### config.mk
export PLATFORM = ihp-sg13g2
export DESIGN_NAME = decoder_seq
export DESIGN_NICKNAME = d
export VERILOG_FILES = /design/src/rtl/decoder_seq.sv
export SDC_FILE = /design/constraint.sdc
export NUM_CORES = 1
export LEC_CHECK = 0
export ABC_AREA = 1
export ABC_CLOCK_PERIOD_IN_PS = 4500
export BUFFER_PORTS_ARGS = -buffer_cell sg13g2_buf_4
export CORE_ASPECT_RATIO = 0.7
export CORE_UTILIZATION = 59
export CTS_CLUSTER_DIAMETER = 50
export DETAILED_ROUTE_END_ITERATION = 7
export PLACE_DENSITY_LB_ADDON = 0.25
export SETUP_SLACK_MARGIN = 0.5
export SLEW_MARGIN = 20
export SYNTH_ARGS = -nofsm -noshare
export SYNTH_HDL_FRONTEND = slang
export SYNTH_SLANG_ARGS = --single-unit
### constraint.sdc
create_clock -name clk -period 4.5 [get_ports clk]
set_clock_uncertainty 0.05 [all_clocks]
set_input_delay 0 -clock clk [delete_from_list [all_inputs] [get_ports clk]]
set_output_delay 0 -clock clk [all_outputs]
set_load 0.01 [all_outputs]
### src/rtl/decoder_seq.sv
// Sequenced one-hot address decoder. It holds each decoded output for PULSE cycles.
// Define DECODER_SEQ_SCAN_EN to build in the optional scan mode, which walks every index from 0 to LIMIT.
module decoder_seq #(
  parameter int AW    = 6,
  parameter int PULSE = 1,
  parameter int LIMIT = 2**AW-1
) (
  input  logic                 clk,
  input  logic                 rst,
  input  logic                 en,
  input  logic                 in_valid,
  output logic                 in_ready,
  input  logic [AW-1:0]        a,
  input  logic                 scan_go,
  output logic [(2**AW)-1:0]   y,
  output logic [AW-1:0]        idx,
  output logic                 busy,
  output logic                 done,
  output logic                 err
);

  localparam int OW = 2**AW;

  localparam logic [1:0] S_IDLE = 2'd0;
  localparam logic [1:0] S_HOLD = 2'd1;
`ifdef DECODER_SEQ_SCAN_EN
  localparam logic [1:0] S_SCAN = 2'd2;
`endif

  localparam logic [7:0]    HOLD_LAST = 8'(PULSE-1);
  localparam logic [AW-1:0] LIM_IDX   = AW'(LIMIT);
  localparam logic [OW-1:0] ONE       = {{(OW-1){1'b0}}, 1'b1};

  logic [1:0] state;
  logic [7:0] cnt;
  logic       hold_last;
  logic       in_range;
  logic       accept;

  assign hold_last = (cnt == HOLD_LAST);
  assign in_range  = (a <= LIM_IDX);
  assign busy      = (state != S_IDLE);
  assign accept    = in_valid & in_ready;

  // A new request is accepted from IDLE, or in the last cycle of a hold so back-to-back pulses have no gap.
  always_comb begin
    in_ready = 1'b0;
    if (en) begin
`ifdef DECODER_SEQ_SCAN_EN
      if (state == S_IDLE && !scan_go)
        in_ready = 1'b1;
`else
      if (state == S_IDLE)
        in_ready = 1'b1;
`endif
      else if (state == S_HOLD && hold_last)
        in_ready = 1'b1;
    end
  end

`ifndef DECODER_SEQ_SCAN_EN
  logic unused_scan_go;
  assign unused_scan_go = scan_go;
`endif

  always_ff @(posedge clk or posedge rst) begin
    if (rst) begin
      state <= S_IDLE;
      cnt   <= '0;
      y     <= '0;
      idx   <= '0;
      done  <= 1'b0;
      err   <= 1'b0;
    end else begin
      done <= 1'b0;
      err  <= 1'b0;
      if (!en) begin
        state <= S_IDLE;
        cnt   <= '0;
        y     <= '0;
        idx   <= '0;
      end else begin
        case (state)
          S_IDLE: begin
            cnt <= '0;
`ifdef DECODER_SEQ_SCAN_EN
            if (scan_go) begin
              state <= S_SCAN;
              y     <= ONE;
              idx   <= '0;
            end else
`endif
            if (accept) begin
              if (in_range) begin
                state <= S_HOLD;
                y     <= ONE << a;
                idx   <= a;
              end else begin
                err <= 1'b1;
              end
            end
          end
          S_HOLD: begin
            if (hold_last) begin
              done <= 1'b1;
              cnt  <= '0;
              if (accept && in_range) begin
                y   <= ONE << a;
                idx <= a;
              end else begin
                state <= S_IDLE;
                y     <= '0;
                idx   <= '0;
                err   <= accept;
              end
            end else begin
              cnt <= cnt + 8'd1;
            end
          end
`ifdef DECODER_SEQ_SCAN_EN
          // Scan advances one index per PULSE cycles and finishes after LIMIT.
          S_SCAN: begin
            if (hold_last) begin
              cnt <= '0;
              if (idx == LIM_IDX) begin
                state <= S_IDLE;
                done  <= 1'b1;
                y     <= '0;
                idx   <= '0;
              end else begin
                y   <= y << 1;
                idx <= idx + 1'b1;
              end
            end else begin
              cnt <= cnt + 8'd1;
            end
          end
`endif
          default: begin
            state <= S_IDLE;
            cnt   <= '0;
            y     <= '0;
            idx   <= '0;
          end
        endcase
      end
    end
  end

endmodule

==> out/results.ini, run 1 <==
[routing]
wl_per_cell_um = 24.1
vias = 3615
drc = 0
antenna_left = 0
drt_iter0_drc = 260
totalWireLength_um = 14600
via_per_inst = 5.95
dr.pass1.iters = 4

[place]
hpwl_um = 11200
place_congestion = 0.507
placed_cells = 580
pre_cts_slack_ns = 2.95
portBuffers = 82

[layout]
syn2layout_area_growth_pct = 25.6
mostFrequentLayoutCell = nand2_1
drive_gt1_frac = 0.181
layout_common_cells = 136 x nand2_1, 83 x buf_4, 80 x dfrbpq_1
n_antenna_cell = 0
nNetsFinal = 621
layout.cells.non_filler = 608

[setup_path]
r2r_slack_ns = 2.86
crit_slowest_cell = dfrbpq_1
reg2reg_depth = 10
r2r-end = idx[2]
crit_required_ns = 4.65
arrival_ns = 1.79
worstPathMaxFanout = 8
crit_chain = nor2_2, nand2_1, nor2_2, nor2b_2, nor2_2, buf_1, buf_1, buf_1, nand3_1, o21ai_1
criticalPathCategory = reg -> reg
max_stage_delay_ns = 0.20
setup.worst_path.end_class = flip-flop
critPathLaunchType = flip-flop
r2r-start = cnt[4]

[clocking]
cts_buffers = 17
clockBufferDepth = 2
root_buffer = buf_4
clkSinkCount = 80
htreeDepth = 4
path_clk_slew_ns = 0.03
cts_resized = 0
clock_latency_ns = 0.33
cts_tree = built

[logic_synthesis]
synth-seq-cells = 80
synth_seq_area_share = 0.552
yosysWarnings = 1
syn_nets = 486
synth-compound-area-share = 0.0320
synth_comb_area_leader = simple AND/OR/NAND/NOR gates
muxShareOfSynthArea = 0
syn_avg_cell_area_sq_um = 14.9
synth_cell_types = 21
syn_area_sq_um = 7100
yosys.area_share.simple = 0.322
synth_xor_xnor_area_share = 0
synthCells = 475

[timing]
period_share = 0.364
finalWorstSetupSlack_ns = 2.86
drv_fanout = 1
tightest_slew_ns = 0.351
rsz0062_at_grt = no
fmax_ghz = 0.611
setup_viol = 0
setup_tns_ns = 0
final_max_slew_viol_count = 0
fin_crit_ns = 1.64
relSlewSlack = 0.860
hold_viol = 0

[power_and_ir_drop]
switching_share = 0.156
power.total_mw = 1.51
power.switching_uw = 235
p_seq_frac = 0.648
comb_power_share = 0.058
irDropWorstVdd_mv = 3.91
internal_power_mw = 1.27
power.leakage_nw = 218
pwr-share-clk = 0.295
power.density_nw_per_um2 = 169

[worst_hold_path]
whs_path_depth = 4
min_to = idx[0]
hp-start = a[0]
hp-class = in -> reg

[grt]
overflow = 0
grt_util_all_layers = 0.0986
first_global_vias = 3666
grt_pass1_wl_um = 23700
grt_antenna_before_repair = 0
grt_max_degree = 17

[run]
maxCapViolCount = 0

[floorplanning]
core_area_sq_um = 11400
rows = 23
die_area_sq_um = 21100
io_pins = 85
dieWidth_um = 166
die_height_um = 127
start_util = 0.625
tap_cells = 0

[outcome]
status = complete, but fails checks
violations = max-fanout violations

-- state kept, by name (all words and copies together) (netlist names) --
signal  cells
done        1
cnt         8
idx         6
y          64
state       1
-- Yosys cell counts --
library cell    n  area share
nor2b_2         1      0.0018
o21ai_1        24       0.031
buf_2          14       0.018
buf_1           9      0.0092
nor2b_1        12       0.015
dfrbpq_1       80        0.55
inv_1          58       0.044
tielo           1      0.0010
nand3_1        58       0.074
nand2_1       136        0.14
nand2b_1        2      0.0026
inv_4           1      0.0015
a21oi_1         1      0.0013
nor2_1         26       0.027
nand4_1         8       0.012
buf_8           4       0.013
nor2_2          7       0.011
nand2_2         1      0.0015
nor3_2          1      0.0023
buf_4           3      0.0061
nor3_1         28       0.036
-- kinds of logic (layout without fill, tap and decap cells) --
| family | Yosys count | in the layout |
|---|---|---|
| DFF | 80 | 80 |
| buffers and inverters | 89 | 222 |
| AOI/OAI and AO/OA | 25 | 25 |
| other | 1 | 1 |
| and+or+nand+nor | 280 | 280 |
-- worst max path at each step --
stage / startpoint / endpoint / slack [ns] / cells past startpoint
floorplan: rst / cnt[0] / 2.85 / 1
global placement: cnt[0] / idx[2] / 3.00 / 10
detailed placement: cnt[4] / idx[2] / 2.95 / 10
CTS: cnt[7] / idx[2] / 2.87 / 10
global route: cnt[7] / idx[2] / 2.72 / 10
finish: cnt[4] / idx[2] / 2.86 / 10
-- timing repair --
item / 4_1_cts / 5_1_grt
setup buffers: 0 / 0
endpoints found under the hold margin: 40 / 0
hold buffers: 11 / 0
setup endpoints to repair: 0 / 0
-- power groups by stage --
| stage | Clock [mW] | Sequential [mW] | Combinational (mW) |
|---|---|---|---|
| after detailed placement | 0 | 0.986 | 0.0795 |
| after floorplan | 0 | 0.989 | 0.0477 |
| final | 0.444 | 0.976 | 0.0869 |
| after global placement | 0 | 0.986 | 0.0768 |
| after global routing | 0.479 | 0.976 | 0.0955 |
| after CTS | 0.450 | 0.976 | 0.0860 |
-- worst max-delay path, delay by kind of cell, from the launching register on --
| family | cells | cell delay (ns) |
|---|---|---|
| flops | 1 | 0.20 |
| simple gates | 6 | 0.61 |
| buf+inv | 3 | 0.59 |
| compound gates | 1 | 0.05 |
-- cell type report --
| class | instances | area, sq um |
|---|---|---|
| tie cells | 1 | 7.26 |
| flip-flops and latches | 80 | 3920 |
| repair buffers | 146 | 1750 |
| inverters | 59 | 327 |
| clock buffers | 17 | 392 |
| multi-input cells | 305 | 2510 |
| fillers | 480 | 2440 |
-- metal layers --
metal	vias to the layer above	global-route usage	wire [um]
Metal1	1836	-	-
Metal2	1674	0.256	7540
Metal3	102	0.153	6550
Metal4	3	0	523
Metal5	-	0	34
-- metrics by stage --
stage          utilization  instance area [sq um]  hold WS, ns
2_1_floorplan            -                   7100       0.0546
3_3_place_gp         0.735                   8340        0.132
3_5_place_dp         0.735                   8340        0.143
4_1_cts              0.785                   8910        0.192
5_1_grt              0.785                   8910        0.180
6_report             0.785                   8910        0.205
Note: power is estimated with default switching activity, not from simulation.
==> run 2, diff against run 1 <==
- ABC_AREA: 1 -> 0
- ABC_CLOCK_PERIOD_IN_PS: 4500 -> 1650
- CORE_UTILIZATION: 59 -> 54
- clock period: 4.5 -> 1.65 ns (I/O delays scaled with it)
==> run 2 against run 1 <==
Wire length up 16%. The run still ends with max-fanout violations unresolved. Cell count down 16%. Worst hold slack worse by 0.039 ns. Sequential power rose to 2.7 times the previous value. Combinational power rose to 3.0 times the previous value. Total power rose to 2.8 times the previous value. Clock power rose to 3.1 times the previous value. Global-route usage up 0.21 points. Critical path depth down 2. Non-clock buffer count up 36. Clock-buffer cell count up 14. Synthesized cell count down 32%.
==> out/results.ini, run 2 <==
[logic_synthesis]
synth-seq-cells = 80  ; unchanged
synth_area_leader_cell = dfrbpq_1
syn_avg_cell_area_sq_um = 20.3  ; +36%
syn_area_sq_um = 6520  ; -8.1%
synth.most_common_cell = dfrbpq_1
synth_top_cells_by_count = 80 x dfrbpq_1, 64 x a21o_1, 33 x and3_1, 32 x nor4_1, 16 x nand2_1
synth_top_cell_area_share = 0.601  ; +0.0484
yosysWarnings = 1  ; unchanged
synth-main-ff-cell = dfrbpq_1
synthCells = 321  ; -32%
syn_nets = 332  ; -32%
synth_cell_types = 26  ; +24%
synth_seq_area_share = 0.601  ; +0.0484
synth.area.top_cells = dfrbpq_1 60%, a21o_1 12%, and3_1 6.4%

[layout]
fillCellCount = 351  ; -27%
n_antenna_cell = 0  ; unchanged
drive_gt1_frac = 0.339  ; +0.158
fin_area_sq_um = 9420  ; +5.7%
layout_common_cells = 91 x buf_4, 76 x dfrbpq_1, 75 x buf_1
syn2layout_area_growth_pct = 44.4
multiInputGateArea_sq_um = 2670  ; +6.3%
top_register = y
seq_area_sq_um = 3930  ; +0.19%
largest_reg_flops = 64  ; unchanged
mostFrequentLayoutCell = buf_4
fin_util = 0.827  ; +0.0417
largest_registers = y: 64 flops, cnt: 8 flops, idx: 6 flops
nNetsFinal = 507  ; -18%

[clocking]
clockBufferDepth = 2  ; unchanged
clock_latency_ns = 0.34  ; about the same
cts_tree = built
path_clk_slew_ns = 0.03  ; about the same
root_buffer = buf_4
clkSinkCount = 80  ; unchanged
cts_buffers = 17  ; unchanged
htreeDepth = 4  ; unchanged

[floorplanning]
core_area_sq_um = 11400  ; +0.37%
dieWidth_um = 166  ; +0.18%
rows = 23  ; unchanged
start_util = 0.573  ; -0.0525
io_pins = 85  ; unchanged
tap_cells = 0  ; unchanged
die_area_sq_um = 21100  ; +0.35%
die_height_um = 127  ; +0.17%

[routing]
wl_per_cell_um = 33.4  ; +39%
dr.pass1.iters = 4  ; unchanged
antenna_left = 0  ; unchanged
drc = 0  ; unchanged
drt_iter0_drc = 239  ; -8.1%
totalWireLength_um = 17000  ; +16%
vias = 3482  ; -3.7%
via_per_inst = 6.85  ; +15%

[setup_path]
critPathLaunchType = flip-flop
arrival_ns = 1.61  ; -0.18 ns
criticalPathCategory = reg -> reg
worstPathMaxFanout = 8  ; unchanged
crit_required_ns = 1.82  ; -2.83 ns
setup.worst_path.end_class = flip-flop
r2r_slack_ns = 0.21  ; -2.66 ns

[place]
post_dp_cell_area_sq_um = 7920  ; -5.0%
portBuffers = 82  ; unchanged
hpwl_um = 10700  ; -4.4%
place_congestion = 0.497  ; -2.0%

[power_and_ir_drop]
power.density_nw_per_um2 = 453  ; +170%
power.leakage_nw = 218  ; about the same
irDropWorstVdd_mv = 5.25  ; +34%
power.total_mw = 4.27  ; +180%

[timing]
fmax_ghz = 0.693  ; +13%
tightest_slew_ns = 0.413  ; +0.0620 ns
relSlewSlack = 0.835  ; -0.0247
hold_viol = 0  ; unchanged
setup_viol = 0  ; unchanged
final_max_slew_viol_count = 0  ; unchanged
setup_tns_ns = 0  ; unchanged
drv_fanout = 1  ; unchanged
period_share = 0.875  ; +0.511
rsz0062_at_grt = yes
fin_crit_ns = 1.44  ; -0.193 ns

[grt]
first_global_vias = 3316  ; -9.5%
metal3_usage = 0.157  ; +0.00465
use_metal4 = 0.00178  ; +0.00178
grt_antenna_before_repair = 0  ; unchanged
grt_util_all_layers = 0.101  ; +0.00205
use_metal2 = 0.258  ; +0.00154
overflow = 0  ; unchanged
grt_pass1_wl_um = 23900  ; +1.1%
top_usage_layer = Metal2
grt_max_degree = 17  ; unchanged

[outcome]
violations = max-fanout violations
status = complete, but fails checks

[worst_hold_path]
hp-class = in -> reg

[run]
maxCapViolCount = 0  ; unchanged

[run 2: changes by cell type after synthesis, moves of 32 or more]
cell / delta
nand3_1: -47
nand2_1: -120
nor4_1: +32
and3_1: +33
a21o_1: +64
inv_1: -50
[run 2: through the flow]
| step | worst slack [ns] | std cells | hold slack (ns) |
|---|---|---|---|
| global placement | 0.179 | 434 | 0.128 |
| global route | 0.102 | 508 | 0.152 |
| finish | 0.207 | 508 | 0.167 |
| detailed placement | 0.159 | 434 | 0.128 |
| floorplan | 0.497 | 321 | 0.0292 |
| CTS | 0.369 | 494 | 0.155 |
[run 2: worst max-delay path, stage by stage, from the launching register on]
cell      delay, ns
dfrbpq_2       0.19
nor4_2         0.14
buf_2          0.14
nand4_1        0.11
buf_2          0.11
buf_1          0.08
a221oi_1       0.20
buf_4          0.18
a21o_1         0.12
[run 2: cells by family (layout without fill, tap and decap cells)]
logic type                after synthesis  count (layout)  synth area share
and+or+nand+nor                       122             122             0.195
AOI/OAI and AO/OA                      77              77             0.147
DFF                                    80              80             0.601
other                                   1               1           0.00111
xor gates and xnor gates                7               7            0.0156
buffers and inverters                  34             221            0.0409
[run 2: final timing paths]
kind	from	end	depth (start not counted)
max in group asynchronous	rst	y[49]	5
worst max register to register	cnt[6]	y[0]	8
worst max-delay path	cnt[6]	y[0]	8
worst min-delay path	en	done	3
min in group asynchronous	rst	y[16]	3
worst min register to register	idx[4]	idx[4]	2
[run 2: final cells by class]
cell class	instances	area share
sequential	80	0.417
inverter	8	0.00482
multi-input combinational	206	0.284
tie	1	0.000770
timing repair buffer	182	0.242
clock buffer	31	0.0524
[run 2: power breakdown]
part | switching [mW] | total (mW) | internal, mW
combinational | 0.153 | 0.258 | 0.105
clock | 0.531 | 1.36 | 0.826
sequential | 0.00927 | 2.65 | 2.64
total | 0.694 | 4.27 | 3.58
[run 2: layer usage]
layer / routed length [um] / share of wire / up-vias
Metal1: - / - / 1590
Metal2: 8300 / 0.49 / 1677
Metal3: 7200 / 0.42 / 210
Metal4: 1400 / 0.082 / 5
Metal5: 63 / 0.0037 / -
[run 2: timing repair]
| action | CTS | global route |
|---|---|---|
| resized for setup | 56 | 27 |
| setup endpoints to repair | 71 | 74 |
| pin swaps | 33 | 20 |
| hold buffers | 9 | 0 |
| setup buffers | 20 | 14 |
| hold endpoints to repair | 46 | 0 |
==> run 3, diff against run 2 <==
- ABC_AREA: 0 -> 1
- CORE_MARGIN: unset -> 25
- CORE_UTILIZATION: 54 -> 55
==> run 3 against run 2 <==
The run still ends with max-fanout violations unresolved. Highest routed layer unchanged. Clock power decreased by 10%. Cell count increased by 28%. Wire length increased by 7.6%. First-iteration DRC count increased by 74%. Total power decreased by 0.72%. Flip-flop and latch count unchanged. Via count increased by 15%. Critical endpoint is now y[55]. Sequential share of layout area decreased by 1.8 points. Global-route usage decreased by 1.5 points. Worst hold slack improved by 0.029 ns. Sequential power about the same. Critical path depth increased by 2.
==> out/results.ini, run 3 (synthesis gave the netlist of run 1 again) <==
[outcome]
status = complete, but fails checks
violations = max-fanout violations

[layout]
largest_registers = y: 64 flops, cnt: 8 flops, idx: 6 flops
seq_area_sq_um = 3930  ; +0.18%
fin_util = 0.806  ; -0.0211
mostFrequentLayoutCell = nand2_1
layout.cells.non_filler = 651  ; +28%
layout_common_cells = 131 x nand2_1, 89 x buf_4, 72 x dfrbpq_1
multiInputGateArea_sq_um = 2630  ; -1.6%
n_antenna_cell = 0  ; unchanged
fillCellCount = 428  ; +22%
fin_area_sq_um = 9860  ; +4.7%
syn2layout_area_growth_pct = 38.9
nNetsFinal = 664  ; +31%
drive_gt1_frac = 0.283  ; -0.0559
largest_reg_flops = 64  ; unchanged
top_register = y

[timing]
fmax_ghz = 0.754  ; +8.9%
rsz0062_at_grt = yes
relSlewSlack = 0.870  ; +0.0346
drv_fanout = 1  ; unchanged
setup_viol = 0  ; unchanged
final_max_slew_viol_count = 0  ; unchanged
fin_crit_ns = 1.33  ; -0.118 ns
setup_tns_ns = 0  ; unchanged
period_share = 0.803  ; -0.0712
tightest_slew_ns = 0.327  ; -0.0867 ns
hold_viol = 0  ; unchanged
holdWs_ns = 0.196  ; +0.0295 ns

[power_and_ir_drop]
pwr-share-clk = 0.289  ; -0.029
internal_power_mw = 3.55  ; -0.72%
switching_share = 0.163  ; about the same
power.density_nw_per_um2 = 430  ; -5.1%
irDropWorstVdd_mv = 8.99  ; +71%
p_seq_frac = 0.629  ; +0.007
power.leakage_nw = 246  ; +13%
comb_power_share = 0.083  ; +0.023
power.switching_uw = 689  ; -0.71%

[clocking]
cts_buffers = 17  ; unchanged
cts_tree = built
clkSinkCount = 80  ; unchanged
path_clk_slew_ns = 0.03  ; about the same
clock_latency_ns = 0.33  ; about the same
root_buffer = buf_4
clockBufferDepth = 2  ; unchanged
htreeDepth = 4  ; unchanged

[grt]
grt_antenna_before_repair = 0  ; unchanged
grt_max_degree = 17  ; unchanged
first_global_vias = 3827  ; +15%
grt_pass1_wl_um = 26300  ; +10%
grt_util_all_layers = 0.0861  ; -0.0146
overflow = 0  ; unchanged

[routing]
antenna_left = 0  ; unchanged
metal4_length_um = 1310  ; -6.3%
drc = 0  ; unchanged
wl_per_cell_um = 28.0  ; -16%
dr.pass1.iters = 5  ; +1
drt_iter0_drc = 415  ; +74%
drt-metal2-wl_um = 9130  ; +10%
totalWireLength_um = 18300  ; +7.6%
vias = 3997  ; +15%
wl_metal3_um = 7760  ; +7.7%
via_per_inst = 6.14  ; -10%

[run]
maxCapViolCount = 0  ; unchanged

[worst_hold_path]
hp-class = in -> reg

[place]
post_dp_cell_area_sq_um = 8380  ; +5.9%
hpwl_um = 12000  ; +12%
placed_cells = 585  ; +35%
place_congestion = 0.519  ; +4.4%
portBuffers = 82  ; unchanged

[floorplanning]
io_pins = 85  ; unchanged
core_area_sq_um = 12200  ; +7.4%
die_height_um = 145  ; +14%
start_util = 0.580  ; +0.00722
tap_cells = 0  ; unchanged
dieWidth_um = 186  ; +12%
die_area_sq_um = 26900  ; +28%
rows = 24  ; +4.3%

[setup_path]
max_stage_delay_ns = 0.19  ; about the same
arrival_ns = 1.49  ; -0.12 ns
critPathLaunchType = flip-flop
crit_slowest_cell = dfrbpq_2
crit_family = simple AND/OR/NAND/NOR gates
crit_chain = nor2_2, nand2_2, nor2_2, buf_1, nand2b_2, nand2_2, buf_2, buf_4, nand3_1, nand2_1
worstPathMaxFanout = 7  ; -1
criticalPathCategory = reg -> reg
setup.worst_path.end_class = flip-flop
path_buf_inv = 3  ; -1
crit_required_ns = 1.81  ; about the same

-- run 3: per-layer routing --
metal	up-vias	GRT usage	part of all wire
Metal3	234	0.133	0.42
Metal4	6	0.00589	0.072
Metal2	1836	0.215	0.50
Metal1	1921	-	-
Metal5	-	0	0.0031
-- run 3: timing repair --
item | CTS | global route
setup endpoints to repair | 72 | 73
hold buffers | 10 | 0
gates resized for setup | 86 | 24
pin swaps | 9 | 12
setup buffers | 29 | 10
hold endpoints to repair | 50 | 0
-- run 3: area by class of cell --
| type | instances | area share |
|---|---|---|
| Timing Repair Buffer | 189 | 0.260 |
| Tie cell | 1 | 0.000736 |
| Clock buffer | 17 | 0.0397 |
| Multi-Input combinational cell | 305 | 0.267 |
| Inverter | 59 | 0.0335 |
| Sequential cell | 80 | 0.399 |
-- run 3: final timing paths --
kind | slack [ns] | start | endpoint | cells after the start
worst min-delay path | 0.20 | a[0] | idx[0] | 4
min in group asynchronous | 0.27 | rst | y[57] | 3
worst max register to register | 0.32 | cnt[6] | y[55] | 10
worst max-delay path | 0.32 | cnt[6] | y[55] | 10
max in group asynchronous | 0.76 | rst | y[62] | 5
worst min register to register | 0.24 | y[8] | y[8] | 2
-- run 3: stage by stage --
| step | worst slack [ns] | power (mW) |
|---|---|---|
| after floorplan | 0.514 | 2.82 |
| after global placement | 0.322 | 2.90 |
| after detailed placement | 0.252 | 2.91 |
| after CTS | 0.425 | 4.21 |
| after global routing | 0.258 | 4.36 |
| final | 0.324 | 4.24 |
-- run 3: worst register-to-register path, delay by kind of cell (launching register included) --
kind / cells / stage delay [ns]
buf+inv: 3 / 0.36
flops: 1 / 0.19
simple gates: 7 / 0.61
-- run 3: power groups by stage --
stage	Combinational [mW]	Clock, mW	Sequential [mW]
floorplan	0.130	0	2.69
finish	0.350	1.22	2.66
CTS	0.311	1.24	2.66
detailed placement	0.224	0	2.69
global placement	0.215	0	2.69
global route	0.374	1.32	2.66
